==> src/rtl/uint_sub_skid_stage.sv <==
// Registered valid/ready subtract stage: O = I0 - I1 (mod 2^width), borrow = (I1 > I0).
// Results sit in a 2-entry skid buffer (main entry drives outputs, skid entry absorbs a stall).
// A saturating counter tracks accepted pairs that borrowed.
// Optional build macro UINT_SUB_SAT_EN: on borrow the stored O is clamped to zero.
module uint_sub_skid_stage #(
  parameter int unsigned width     = 3,
  parameter int unsigned cnt_width = 8
) (
  input  logic                 CLK,
  input  logic                 ASYNCRESETN,
  input  logic                 in_valid,
  output logic                 in_ready,
  input  logic [width-1:0]     I0,
  input  logic [width-1:0]     I1,
  output logic                 out_valid,
  input  logic                 out_ready,
  output logic [width-1:0]     O,
  output logic                 borrow,
  output logic [cnt_width-1:0] borrow_count
);

  typedef enum logic [1:0] {StEmpty, StOne, StFull} state_e;

  state_e               state_q, state_d;
  logic [width-1:0]     main_o_q, main_o_d;
  logic                 main_b_q, main_b_d;
  logic [width-1:0]     skid_o_q, skid_o_d;
  logic                 skid_b_q, skid_b_d;
  logic [cnt_width-1:0] cnt_q, cnt_d;

  logic [width-1:0] diff;
  logic [width-1:0] new_o;
  logic             new_b;
  logic             accept;
  logic             pop;

  // Result of the incoming pair, captured into whichever entry the FSM selects.
  always_comb begin
    diff  = I0 - I1;
    new_b = (I1 > I0);
`ifdef UINT_SUB_SAT_EN
    new_o = new_b ? '0 : diff;
`else
    new_o = diff;
`endif
  end

  // Handshake flags decode straight from the state register, so no in->out comb path.
  always_comb begin
    in_ready     = (state_q != StFull);
    out_valid    = (state_q != StEmpty);
    O            = main_o_q;
    borrow       = main_b_q;
    borrow_count = cnt_q;
    accept       = in_valid & in_ready;
    pop          = out_valid & out_ready;
  end

  // Skid-buffer FSM: next state and entry updates.
  always_comb begin
    state_d  = state_q;
    main_o_d = main_o_q;
    main_b_d = main_b_q;
    skid_o_d = skid_o_q;
    skid_b_d = skid_b_q;
    unique case (state_q)
      StEmpty: begin
        if (accept) begin
          main_o_d = new_o;
          main_b_d = new_b;
          state_d  = StOne;
        end
      end
      StOne: begin
        if (accept && pop) begin
          main_o_d = new_o;
          main_b_d = new_b;
        end else if (accept) begin
          skid_o_d = new_o;
          skid_b_d = new_b;
          state_d  = StFull;
        end else if (pop) begin
          state_d = StEmpty;
        end
      end
      StFull: begin
        if (pop) begin
          main_o_d = skid_o_q;
          main_b_d = skid_b_q;
          state_d  = StOne;
        end
      end
      default: state_d = StEmpty;
    endcase
  end

  // Borrow counter counts at accept time and sticks at all-ones.
  always_comb begin
    cnt_d = cnt_q;
    if (accept && new_b && (cnt_q != {cnt_width{1'b1}})) begin
      cnt_d = cnt_q + cnt_width'(1);
    end
  end

  // State and storage registers.
  always_ff @(posedge CLK or negedge ASYNCRESETN) begin
    if (!ASYNCRESETN) begin
      state_q  <= StEmpty;
      main_o_q <= '0;
      main_b_q <= 1'b0;
      skid_o_q <= '0;
      skid_b_q <= 1'b0;
      cnt_q    <= '0;
    end else begin
      state_q  <= state_d;
      main_o_q <= main_o_d;
      main_b_q <= main_b_d;
      skid_o_q <= skid_o_d;
      skid_b_q <= skid_b_d;
      cnt_q    <= cnt_d;
    end
  end

endmodule
==> config.mk <==
export PLATFORM = asap7
export DESIGN_NAME = uint_sub_skid_stage
export DESIGN_NICKNAME = d
export VERILOG_FILES = /design/src/rtl/uint_sub_skid_stage.sv
export SDC_FILE = /design/constraint.sdc
export NUM_CORES = 1
export LEC_CHECK = 0
export ABC_CLOCK_PERIOD_IN_PS = 169
export BUFFER_PORTS_ARGS = -buffer_cell BUFx2_ASAP7_75t_R
export CORE_MARGIN = 1
export CORE_UTILIZATION = 49
export CORNER = BC
export DETAILED_ROUTE_END_ITERATION = 10
export HOLD_SLACK_MARGIN = 3.0
export PLACE_DENSITY = 0.74
export SLEW_MARGIN = 20
export SYNTH_ARGS = -nofsm -noshare
export SYNTH_HDL_FRONTEND = slang
export SYNTH_SLANG_ARGS = --single-unit
==> constraint.sdc <==
# times in ps, capacitances in fF
create_clock -name CLK -period 169 [get_ports CLK]
set_clock_uncertainty 10 [all_clocks]
set_input_delay 33.8 -clock CLK [delete_from_list [all_inputs] [get_ports CLK]]
set_output_delay 33.8 -clock CLK [all_outputs]
set_load 10 [all_outputs]
==> summary.md, run 1 <==
| Metric | Value |
|---|---|
| TritonCTS clock tree | `built` |
| Die extent in y | `7.584 um` |
| Port buffer count | `23` |
| Final period util | `111.9%` |
| Per-cell routed wire length | `1.296 um` |
| Final Hold Vio Count | `0` |
| Initial Utilization | `51.37%` |
| Clock insertion delay at the later pin of the skew report | `33 ps` |
| Placeable core region | `29.74 um2` |
| Leak Pwr | `13.96 nW` |
| Number of H-tree levels | `1` |
| Wire length of the first global-routing pass | `499 um` |
| Aggregate negative setup slack | `-93.21 ps` |
| Clock slew seen by the registers of the worst setup and hold paths | `24 ps` |
| Final net count | `198` |
| Post-synth ARST share | `100.0%` |
| Sum of overflow across all layers after global routing | `0` |
| Max transition margin | `81.20%` |
| CP cell instances | `BUFx3 -> INVx3 -> BUFx6f -> NAND2x2 -> BUFx6f` |
| Area fraction of the dominant cell type after synthesis | `44.66%` |
| Vias per cell | `5.177` |
| Count of mapped cells out of synthesis | `110` |
| Library cell occupying the most area in the post-synthesis netlist | `DFFASRHQNx1` |
| Clk sinks | `18` |
| Crit-path most repeated cell | `BUFx6f` |
| DIE AREA | `57.52 um2` |
| Iteration-0 DRC Markers | `23` |
| Result of the run | `finished, violations left` |
| Total routed wirelength | `293 um` |
| Via count of the first global-routing pass | `1160` |
| Post-Synthesis Cell Area | `15.28 um2` |
| Critical-path cell with the highest stage delay | `DFFASRHQNx1` |
| Post-detailed-placement half-perimeter wirelength | `223.6 um` |
| Number of core rows | `20` |
| Dominant cell by count in the synthesized netlist | `INVx1` |
| Worst-case setup margin in the final layout | `-20.11 ps` |
| Clock tree buffer depth | `2` |
| Final slew viol count | `0` |
| Crit path launch type | `register` |
| Count of warnings emitted by yosys | `1` |
| Post-layout minimum cycle time | `189.1 ps` |
| Number of buffers created by CTS | `3` |
| Required time at the worst-slack endpoint | `125 ps` |
| Routed vias | `1170` |
| Setup repair after global routing missed its margin | `yes` |
| Max FO, Critical Path | `3` |
| Peak clock frequency supported by timing | `5288 MHz` |
| Leading post-synthesis cells by cell area | `DFFASRHQNx1 45%, INVx1 6.6%, NAND2x1 5.7%, XNOR2x1 5.7%, OA21x2 5.3%` |
| Antenna viol nets, final | `0` |
| Crit Path Class | `register to output port` |
| Distinct cell type count after synthesis | `27` |
| Remaining design rule violation count | `0` |
| Global placer's final weighted congestion | `0.4815` |
| Fraction of layout instances using a drive strength above 1 | `50.54%` |
| Root Buffer | `BUFx2` |
| IO Count | `24` |
| Drt first pass iters | `2` |
| Total power per unit cell area | `43400 mW/mm2` |
| Sequential-to-total area share from yosys stat | `44.66%` |
| Data arrival time at the worst-slack endpoint | `145 ps` |
| Die width | `7.584 um` |
| Setup violations, final | `12` |
| Post-Place Setup Slack | `-14.03 ps` |
| Area delta synth->final | `51.14%` |
| Antenna fix cells | `0` |
| Global-route total usage across every layer | `6.642%` |
| Leading post-synthesis cells by instance count | `23 x INVx1, 18 x DFFASRHQNx1, 10 x NAND2x1` |
| Most common flop cell mapped by yosys | `DFFASRHQNx1` |
| Violated checks | `negative setup slack` |
| Maximum resistive drop on vdd | `19.79 mV` |
| Category of the worst setup path capture point | `output port` |
| Synthesized flop and latch total | `18` |
| Hold Crit Class | `primary input to async pin` |
| Measured slew at the worst slew-check pin | `60.16 ps` |
| Synthesized area divided by synthesized cell count | `0.1389 um2` |
| Max stage delay on crit path | `49 ps` |
| Largest net degree at the start of global routing | `19` |
| Number of max-cap violations | `0` |
-- sequential cells by signal (all words and copies together) (netlist names) --
| signal | count |
|---|---|
| borrow | 1 |
| skid_o_q | 3 |
| state_q | 2 |
| borrow_count | 8 |
| O | 3 |
| skid_b_q | 1 |
-- final timing paths --
path                              from               to  slack [ps]  depth (start not counted)
max reg2reg                 state_q[1]  borrow_count[5]         -11                          5
min reg2reg                skid_o_q[0]      skid_o_q[0]          39                          2
max in group asynchronous  ASYNCRESETN  borrow_count[3]         129                          2
max                         state_q[1]         in_ready         -20                          5
min                        ASYNCRESETN         skid_b_q           5                          2
min in group CLK             out_ready       state_q[1]          10                          3
-- layout make-up --
cell class / count / area [um2]
fill: 161 / 6.648
tap: 40 / 1.166
sequential: 18 / 6.823
clock buffer: 4 / 0.3937
inverter: 23 / 1.123
timing repair buffer: 59 / 5.584
multi-input combinational: 64 / 7.217
tie: 18 / 0.7873
-- layer usage --
layer	part of all wire, %	track usage [%]	vias up	wire length, um
M3	49	12.81	63	145
M2	34	14.32	616	100
M7	0	0	-	0
M4	9.9	1.996	15	29
M5	6.1	3.712	0	18
M6	0	0	0	0
M1	-	-	476	-
-- metrics by stage --
stage	cell area, um2	hold slack [ps]	instances	power, mW	utilization [%]
finish	23.09	5.170	226	1.002	77.65
global route	23.09	4.427	226	1.032	77.65
CTS	22.05	5.444	217	0.9451	74.12
detailed placement	20.21	31.72	204	0.7808	67.94
global placement	20.21	31.09	204	0.7740	67.94
floorplan	16.18	6.897	127	0.6609	-
-- kinds of logic after synthesis --
kind of cell / count (synthesis) / share of synthesized area [%]
compound gates: 25 / 17.65
xor+xnor: 8 / 8.874
fa+ha+maj: 1 / 1.336
buf+inv: 27 / 9.065
flops: 18 / 44.66
other cells: 1 / 0.2863
simple gates: 30 / 18.13
-- timing repair --
item	4_1_cts	5_1_grt
setup buffers	7	10
resized for setup	26	11
hold buffers	2	0
endpoints found under the hold margin	19	0
cloned	0	0
pin swaps	4	4
setup endpoints to repair	19	25
-- worst max-delay path, delay by kind of cell (launching register included) --
kind,cells,cell delay (ps)
buffers and inverters,4,52
DFF,1,49
and+or+nand+nor,1,9
-- cells in the final DEF (no fill, tap or decap), types with 2 or more instances in the layout --
cell type,count
INVx3,2
OA21x2,8
DFFASRHQNx1,18
BUFx3,33
AND4x2,2
NAND2x2,2
NOR2x1,3
INVx1,17
OAI21x1,3
INVx2,4
AOI21x1,2
BUFx6f,11
AND3x1,5
BUFx2,18
XNOR2x2,3
AO21x1,6
OR3x1,2
TIEHIx1,18
OA211x2,2
AO22x1,2
XNOR2x1,5
NAND2x1,8
AND2x2,2
-- report_power, final --
part / switching, mW / leakage (nW) / total (mW) / internal [mW]
registers: 0.0388 / 2.19 / 0.282 / 0.243
logic: 0.335 / 11.5 / 0.618 / 0.284
clock network: 0.0516 / 0.283 / 0.102 / 0.0506
Power figures use the tool's default switching activity.
==> inputs of run 2 (changes only) <==
--- a/config.mk
+++ b/config.mk
@@ -5,7 +5,7 @@
 export SDC_FILE = /design/constraint.sdc
 export NUM_CORES = 1
 export LEC_CHECK = 0
-export ABC_CLOCK_PERIOD_IN_PS = 169
+export ABC_CLOCK_PERIOD_IN_PS = 157
 export BUFFER_PORTS_ARGS = -buffer_cell BUFx2_ASAP7_75t_R
 export CORE_MARGIN = 1
 export CORE_UTILIZATION = 49
==> constraint.sdc (replaced) <==
# times in ps, capacitances in fF
create_clock -name CLK -period 157 [get_ports CLK]
set_clock_uncertainty 10 [all_clocks]
set_input_delay 31.4 -clock CLK [delete_from_list [all_inputs] [get_ports CLK]]
set_output_delay 31.4 -clock CLK [all_outputs]
set_load 10 [all_outputs]
==> summary.md, run 2 (same netlist as run 1, synthesis figures left out) <==
| Metric | Value |
|---|---|
| Result of the run | `finished, violations left` |
| Violated checks | `negative setup slack` |
| Required time at the worst-slack endpoint | `116 ps (-10 ps)` |
| Max stage delay on crit path | `48 ps (about the same)` |
| Area delta synth->final | `58.59%` |
| Clock slew seen by the registers of the worst setup and hold paths | `24 ps (about the same)` |
| Wire length of the first global-routing pass | `534 um (+7.0%)` |
| Final net count | `205 (+3.5%)` |
| Clock power frac | `9.7% (-0.5 points)` |
| Count of placed standard cells including taps | `211 (+3.4%)` |
| Sum of overflow across all layers after global routing | `0 (unchanged)` |
| Aggregate negative setup slack | `-341.3 ps (-248.1 ps)` |
| Clk sinks | `18 (unchanged)` |
| Leading cell type in the layout, fill and taps excluded | `BUFx3` |
| Critical-path cell with the highest stage delay | `DFFASRHQNx1` |
| Leak Pwr | `15.50 nW (+11%)` |
| Total power per unit cell area | `46920 mW/mm2 (+8.1%)` |
| Highest-count cells in the layout ignoring fill and taps | `39 x BUFx3, 18 x DFFASRHQNx1, 18 x TIEHIx1` |
| Remaining design rule violation count | `0 (unchanged)` |
| Delay-heaviest family, CP | `buffers and inverters` |
| Per-cell routed wire length | `1.339 um (+3.3%)` |
| Post-layout utilization of the core | `81.47% (+3.8 points)` |
| Maximum resistive drop on vdd | `23.03 mV (+16%)` |
| Crit Path Class | `register to output port` |
| Peak clock frequency supported by timing | `5421 MHz` |
| Total routed wirelength | `312 um (+6.5%)` |
| Via count of the first global-routing pass | `1257 (+8.4%)` |
| Hold Crit Class | `primary input to async pin` |
| Multi-input gate area in the final layout | `7.232 um2 (+0.20%)` |
| Number of core rows | `20 (unchanged)` |
| Root Buffer | `BUFx2` |
| Die extent in y | `7.584 um (unchanged)` |
| Number of H-tree levels | `1 (unchanged)` |
| Largest net degree at the start of global routing | `19 (unchanged)` |
| Final design area excluding fillers | `24.23 um2 (+4.9%)` |
| Antenna fix cells | `0 (unchanged)` |
| Flop-to-flop setup slack | `-22 ps (-11 ps)` |
| Measured slew at the worst slew-check pin | `59.04 ps (-1.127 ps)` |
| Final Hold Vio Count | `0 (unchanged)` |
| Routed vias | `1244 (+6.3%)` |
| Switching power as a share of total power | `41.75% (-0.65 points)` |
| DIE AREA | `57.52 um2 (unchanged)` |
| Number of max-cap violations | `0 (unchanged)` |
| Max transition margin | `81.55% (+0.35 points)` |
| Post-layout total power | `1.137 mW (+13%)` |
| Category of the worst setup path capture point | `output port` |
| Crit-path most repeated cell | `BUFx6f` |
| Crit path launch type | `register` |
| Combinational power share | `63.8% (+2.1 points)` |
| Total internal power | `0.6622 mW (+15%)` |
| Largest register FFs | `8 (unchanged)` |
| Max FO, Critical Path | `3 (unchanged)` |
| Final slew viol count | `0 (unchanged)` |
| Tightest hold margin | `3.206 ps (-1.963 ps)` |
| TritonCTS clock tree | `built` |
| Post-detailed-placement cell area | `20.95 um2 (+3.7%)` |
| Cell Count, Final, Fillers Out | `233 (+3.1%)` |
| CP cell instances | `BUFx3 -> INVx2 -> BUFx6f -> NAND2x2 -> BUFx6f` |
| Vias per cell | `5.339 (+3.1%)` |
| Initial Utilization | `51.37% (unchanged)` |
| Sequential cell area in the final layout | `6.823 um2 (unchanged)` |
| Global placer's final weighted congestion | `0.4869 (+1.1%)` |
| Global-route total usage across every layer | `7.082% (+0.44 points)` |
| Antenna viol nets, final | `0 (unchanged)` |
| Drt first pass iters | `2 (unchanged)` |
| IO Count | `24 (unchanged)` |
| Clock insertion delay at the later pin of the skew report | `34 ps (about the same)` |
| Data arrival time at the worst-slack endpoint | `143 ps (-2 ps)` |
| Placeable core region | `29.74 um2 (unchanged)` |
| Worst-case setup margin in the final layout | `-27.48 ps (-7.367 ps)` |
| Post-Place Setup Slack | `-23.85 ps (-9.822 ps)` |
| Setup repair after global routing missed its margin | `yes` |
| Number of buffers created by CTS | `3 (unchanged)` |
| Sequential cell fraction of total power | `26.5% (-1.6 points)` |
| Post-detailed-placement half-perimeter wirelength | `221.3 um (-1.0%)` |
| Buffer and inverter count on the worst path | `4 (unchanged)` |
| Port buffer count | `23 (unchanged)` |
| Setup violations, final | `27 (+15)` |
| Post-layout minimum cycle time | `184.5 ps` |
| Net Sw Power | `0.4747 mW (+12%)` |
| Iteration-0 DRC Markers | `22 (-4.3%)` |
| Fraction of layout instances using a drive strength above 1 | `54.92% (+4.4 points)` |
| Clock tree buffer depth | `2 (unchanged)` |
| Die width | `7.584 um (unchanged)` |
| Layout fillers | `136 (-16%)` |
| Final period util | `117.5%` |
run 2: cell count changes in the layout (fill, tap and decap cells not counted), moves of 2 or more:
cell,before,now
BUFx3,33,39
BUFx6f,11,17
BUFx2,18,13
INVx1,17,13
INVx2,4,6
INVx3,2,4
run 2: layout make-up:
class	count	share of cell area, %
Timing Repair Buffer	66	27.32
Tap cell	40	4.813
Tie cell	18	3.249
Clock buffer	4	1.625
Inverter	23	4.994
Sequential cell	18	28.16
Multi-Input combinational cell	64	29.84
run 2: timing repair:
item                       CTS  global route
hold buffers                 1             0
setup buffers               15             2
pin swaps                    6             4
resized for setup           47             7
hold endpoints to repair    18             0
setup endpoints to repair   27            31
run 2: power by group through the flow:
stage          clock (mW)  combinational [mW]  sequential [mW]
6_report            0.110               0.725            0.302
5_1_grt             0.116               0.746            0.306
4_1_cts             0.111               0.706            0.302
3_5_place_dp            0               0.556            0.307
3_3_place_gp            0               0.551            0.306
2_1_floorplan           0               0.392            0.323
run 2: final timing paths:
kind / from / end / cells past startpoint
hold / removal: ASYNCRESETN / borrow_count[1] / 2
max in group asynchronous: ASYNCRESETN / state_q[0] / 2
setup reg to reg: state_q[1] / borrow_count[3] / 5
setup / recovery: state_q[1] / in_ready / 5
hold reg to reg: skid_o_q[0] / skid_o_q[0] / 2
min in group CLK: out_ready / state_q[1] / 3
run 2: per-layer routing:
layer | GRT usage, % | wire (um)
M4 | 1.568 | 26
M2 | 15.23 | 108
M6 | 0 | 0
M5 | 2.984 | 16
M7 | 0 | 0
M3 | 14.88 | 160
run 2: worst reg2reg max path: cells and delay by family, from the launching register on:
family	cells	stage delay, ps
xor gates and xnor gates	1	16
and+or+nand+nor	1	30
AOI/OAI and AO/OA	2	46
buffers and inverters	1	17
DFF	1	48
==> inputs of run 3 (changes only) <==
--- a/config.mk
+++ b/config.mk
@@ -5,11 +5,11 @@
 export SDC_FILE = /design/constraint.sdc
 export NUM_CORES = 1
 export LEC_CHECK = 0
-export ABC_CLOCK_PERIOD_IN_PS = 157
 export BUFFER_PORTS_ARGS = -buffer_cell BUFx2_ASAP7_75t_R
 export CORE_MARGIN = 1
 export CORE_UTILIZATION = 49
 export CORNER = BC
+export CTS_CLUSTER_DIAMETER = 25
 export DETAILED_ROUTE_END_ITERATION = 10
 export HOLD_SLACK_MARGIN = 3.0
 export PLACE_DENSITY = 0.74
==> constraint.sdc (replaced) <==
# times in ps, capacitances in fF
create_clock -name CLK -period 157 [get_ports CLK]
set_clock_uncertainty 10 [all_clocks]
set_input_delay 39.25 -clock CLK [delete_from_list [all_inputs] [get_ports CLK]]
set_output_delay 39.25 -clock CLK [all_outputs]
set_load 10 [all_outputs]
==> summary.md, run 3 (same netlist as run 1, synthesis figures left out) <==
| Metric | Value |
|---|---|
| Largest register FFs | `8 (unchanged)` |
| Max FO, Critical Path | `3 (unchanged)` |
| IO Count | `24 (unchanged)` |
| Post-layout utilization of the core | `85.15% (+3.7 points)` |
| Crit path launch type | `register` |
| Setup violations, final | `29 (+7.4%)` |
| Layout fillers | `115 (-15%)` |
| Placeable core region | `29.74 um2 (unchanged)` |
| Die width | `7.584 um (unchanged)` |
| Crit Path Class | `register to output port` |
| Flop-to-flop setup slack | `-26 ps (-4 ps)` |
| Area delta synth->final | `65.74%` |
| Vias per cell | `5.335 (about the same)` |
| Total power per unit cell area | `47830 mW/mm2 (+2.0%)` |
| Clock insertion delay at the later pin of the skew report | `33 ps (about the same)` |
| Via count of the first global-routing pass | `1279 (+1.8%)` |
| Largest net degree at the start of global routing | `19 (unchanged)` |
| Leak Pwr | `16.28 nW (+5.1%)` |
| Remaining design rule violation count | `0 (unchanged)` |
| Drt first pass iters | `2 (unchanged)` |
| Category of the worst setup path capture point | `output port` |
| Number of max-cap violations | `0 (unchanged)` |
| Routed vias | `1291 (+3.8%)` |
| Highest-count cells in the layout ignoring fill and taps | `47 x BUFx3, 18 x DFFASRHQNx1, 18 x TIEHIx1, 18 x BUFx6f, 13 x BUFx2` |
| Root Buffer | `BUFx2` |
| Wire length of the first global-routing pass | `544 um (+1.9%)` |
| Result of the run | `finished, violations left` |
| Die extent in y | `7.584 um (unchanged)` |
| DIE AREA | `57.52 um2 (unchanged)` |
| Peak clock frequency supported by timing | `5449 MHz (+0.52%)` |
| Global placer's final weighted congestion | `0.4950 (+1.7%)` |
| Post-layout minimum cycle time | `183.5 ps (-0.9457 ps)` |
| Iteration-0 DRC Markers | `7 (-68%)` |
| Routed M3 length | `174 um (+8.8%)` |
| Wire length on M2 | `111 um (+2.8%)` |
| Violated checks | `negative setup slack` |
| Clock slew seen by the registers of the worst setup and hold paths | `25 ps (about the same)` |
| Final period util | `116.9% (-0.60 points)` |
| Final net count | `214 (+4.4%)` |
| Sequential cell area in the final layout | `6.823 um2 (unchanged)` |
| Per-cell routed wire length | `1.347 um (+0.60%)` |
| M4 WL post-DR | `27 um (+3.8%)` |
| Number of buffers created by CTS | `3 (unchanged)` |
| Number of H-tree levels | `1 (unchanged)` |
| Measured slew at the worst slew-check pin | `62.00 ps (+2.964 ps)` |
| Max transition margin | `80.62% (-0.93 points)` |
| Initial Utilization | `51.37% (unchanged)` |
| Cell Count, Final, Fillers Out | `242 (+3.9%)` |
| TritonCTS clock tree | `built` |
| Port buffer count | `23 (unchanged)` |
| Clock tree buffer depth | `2 (unchanged)` |
| Total routed wirelength | `326 um (+4.5%)` |
| Count of placed standard cells including taps | `210 (-0.47%)` |
| Sum of overflow across all layers after global routing | `0 (unchanged)` |
| Antenna fix cells | `0 (unchanged)` |
| Final Hold Vio Count | `0 (unchanged)` |
| Number of core rows | `20 (unchanged)` |
| Post-layout total power | `1.211 mW (+6.6%)` |
| Antenna viol nets, final | `0 (unchanged)` |
| Required time at the worst-slack endpoint | `108 ps (-8 ps)` |
| Clk sinks | `18 (unchanged)` |
| Final slew viol count | `0 (unchanged)` |
| Worst-case setup margin in the final layout | `-26.53 ps (+0.9457 ps)` |
| Post-detailed-placement half-perimeter wirelength | `216.1 um (-2.3%)` |
| Setup repair after global routing missed its margin | `yes` |
| Leading cell type in the layout, fill and taps excluded | `BUFx3` |
| Fraction of layout instances using a drive strength above 1 | `58.91% (+4.0 points)` |
| Hold Crit Class | `primary input to async pin` |
| Maximum resistive drop on vdd | `31.40 mV (+36%)` |
| Global-route total usage across every layer | `7.107% (+0.025 points)` |
| Multi-input gate area in the final layout | `7.450 um2 (+3.0%)` |
| Data arrival time at the worst-slack endpoint | `134 ps (-9 ps)` |
[run 3: cell count changes in the layout (fill, tap and decap cells not counted), sizes merged]
cell,change
BUF,+9
[run 3: layout make-up]
class	instances	share of cell area, %
timing repair buffer	75	29.48
multi-input combinational	64	29.42
tie	18	3.109
tap	40	4.606
clock buffer	4	1.554
inverter	23	4.893
sequential	18	26.94
[run 3: worst paths after layout]
path,cells past startpoint,endpoint,from
max,4,in_ready,state_q[1]
min,2,borrow_count[7],ASYNCRESETN
max reg2reg,7,borrow,state_q[1]
min reg2reg,2,skid_o_q[1],skid_o_q[1]
max in group asynchronous,2,skid_o_q[0],ASYNCRESETN
min in group CLK,3,state_q[0],out_ready
[run 3: per-layer routing]
| layer | track usage (%) | vias up | share of wire [%] |
|---|---|---|---|
| M4 | 2.281 | 11 | 8.3 |
| M5 | 2.111 | 0 | 3.7 |
| M1 | - | 510 | - |
| M6 | 0 | 0 | 0 |
| M7 | 0 | - | 0 |
| M2 | 14.44 | 704 | 34 |
| M3 | 15.74 | 66 | 53 |
[run 3: metrics by stage]
step / TNS [ps] / area, um2 / hold WS, ps / setup slack, ps
floorplan: -210.5 / 16.29 / 12.35 / -21.91
global placement: -288.6 / 20.82 / 31.63 / -28.41
detailed placement: -313.1 / 20.82 / 32.96 / -30.55
CTS: -433.4 / 24.32 / 11.76 / -26.59
global route: -590.8 / 25.33 / 11.45 / -32.40
finish: -475.4 / 25.33 / 8.037 / -26.53
[run 3: critical path: stages, from the launching register on]
cell	delay (ps)
DFFASRHQNx1	52
INVx2	9
BUFx6f	14
NAND2x2	8
BUFx6f	17
[run 3: power breakdown]
group	switching [mW]	total, mW	internal (mW)
logic	0.398	0.798	0.400
registers	0.0408	0.302	0.262
clock network	0.0562	0.111	0.0546
total	0.495	1.21	0.716
[run 3: what timing repair did]
action                                  in CTS  in global routing
hold buffers                                 1                  0
endpoints found under the hold margin       18                  0
resized for setup                           52                 11
endpoints found under the setup margin      30                 32
pin swaps                                   10                  8
setup buffers                               20                  7
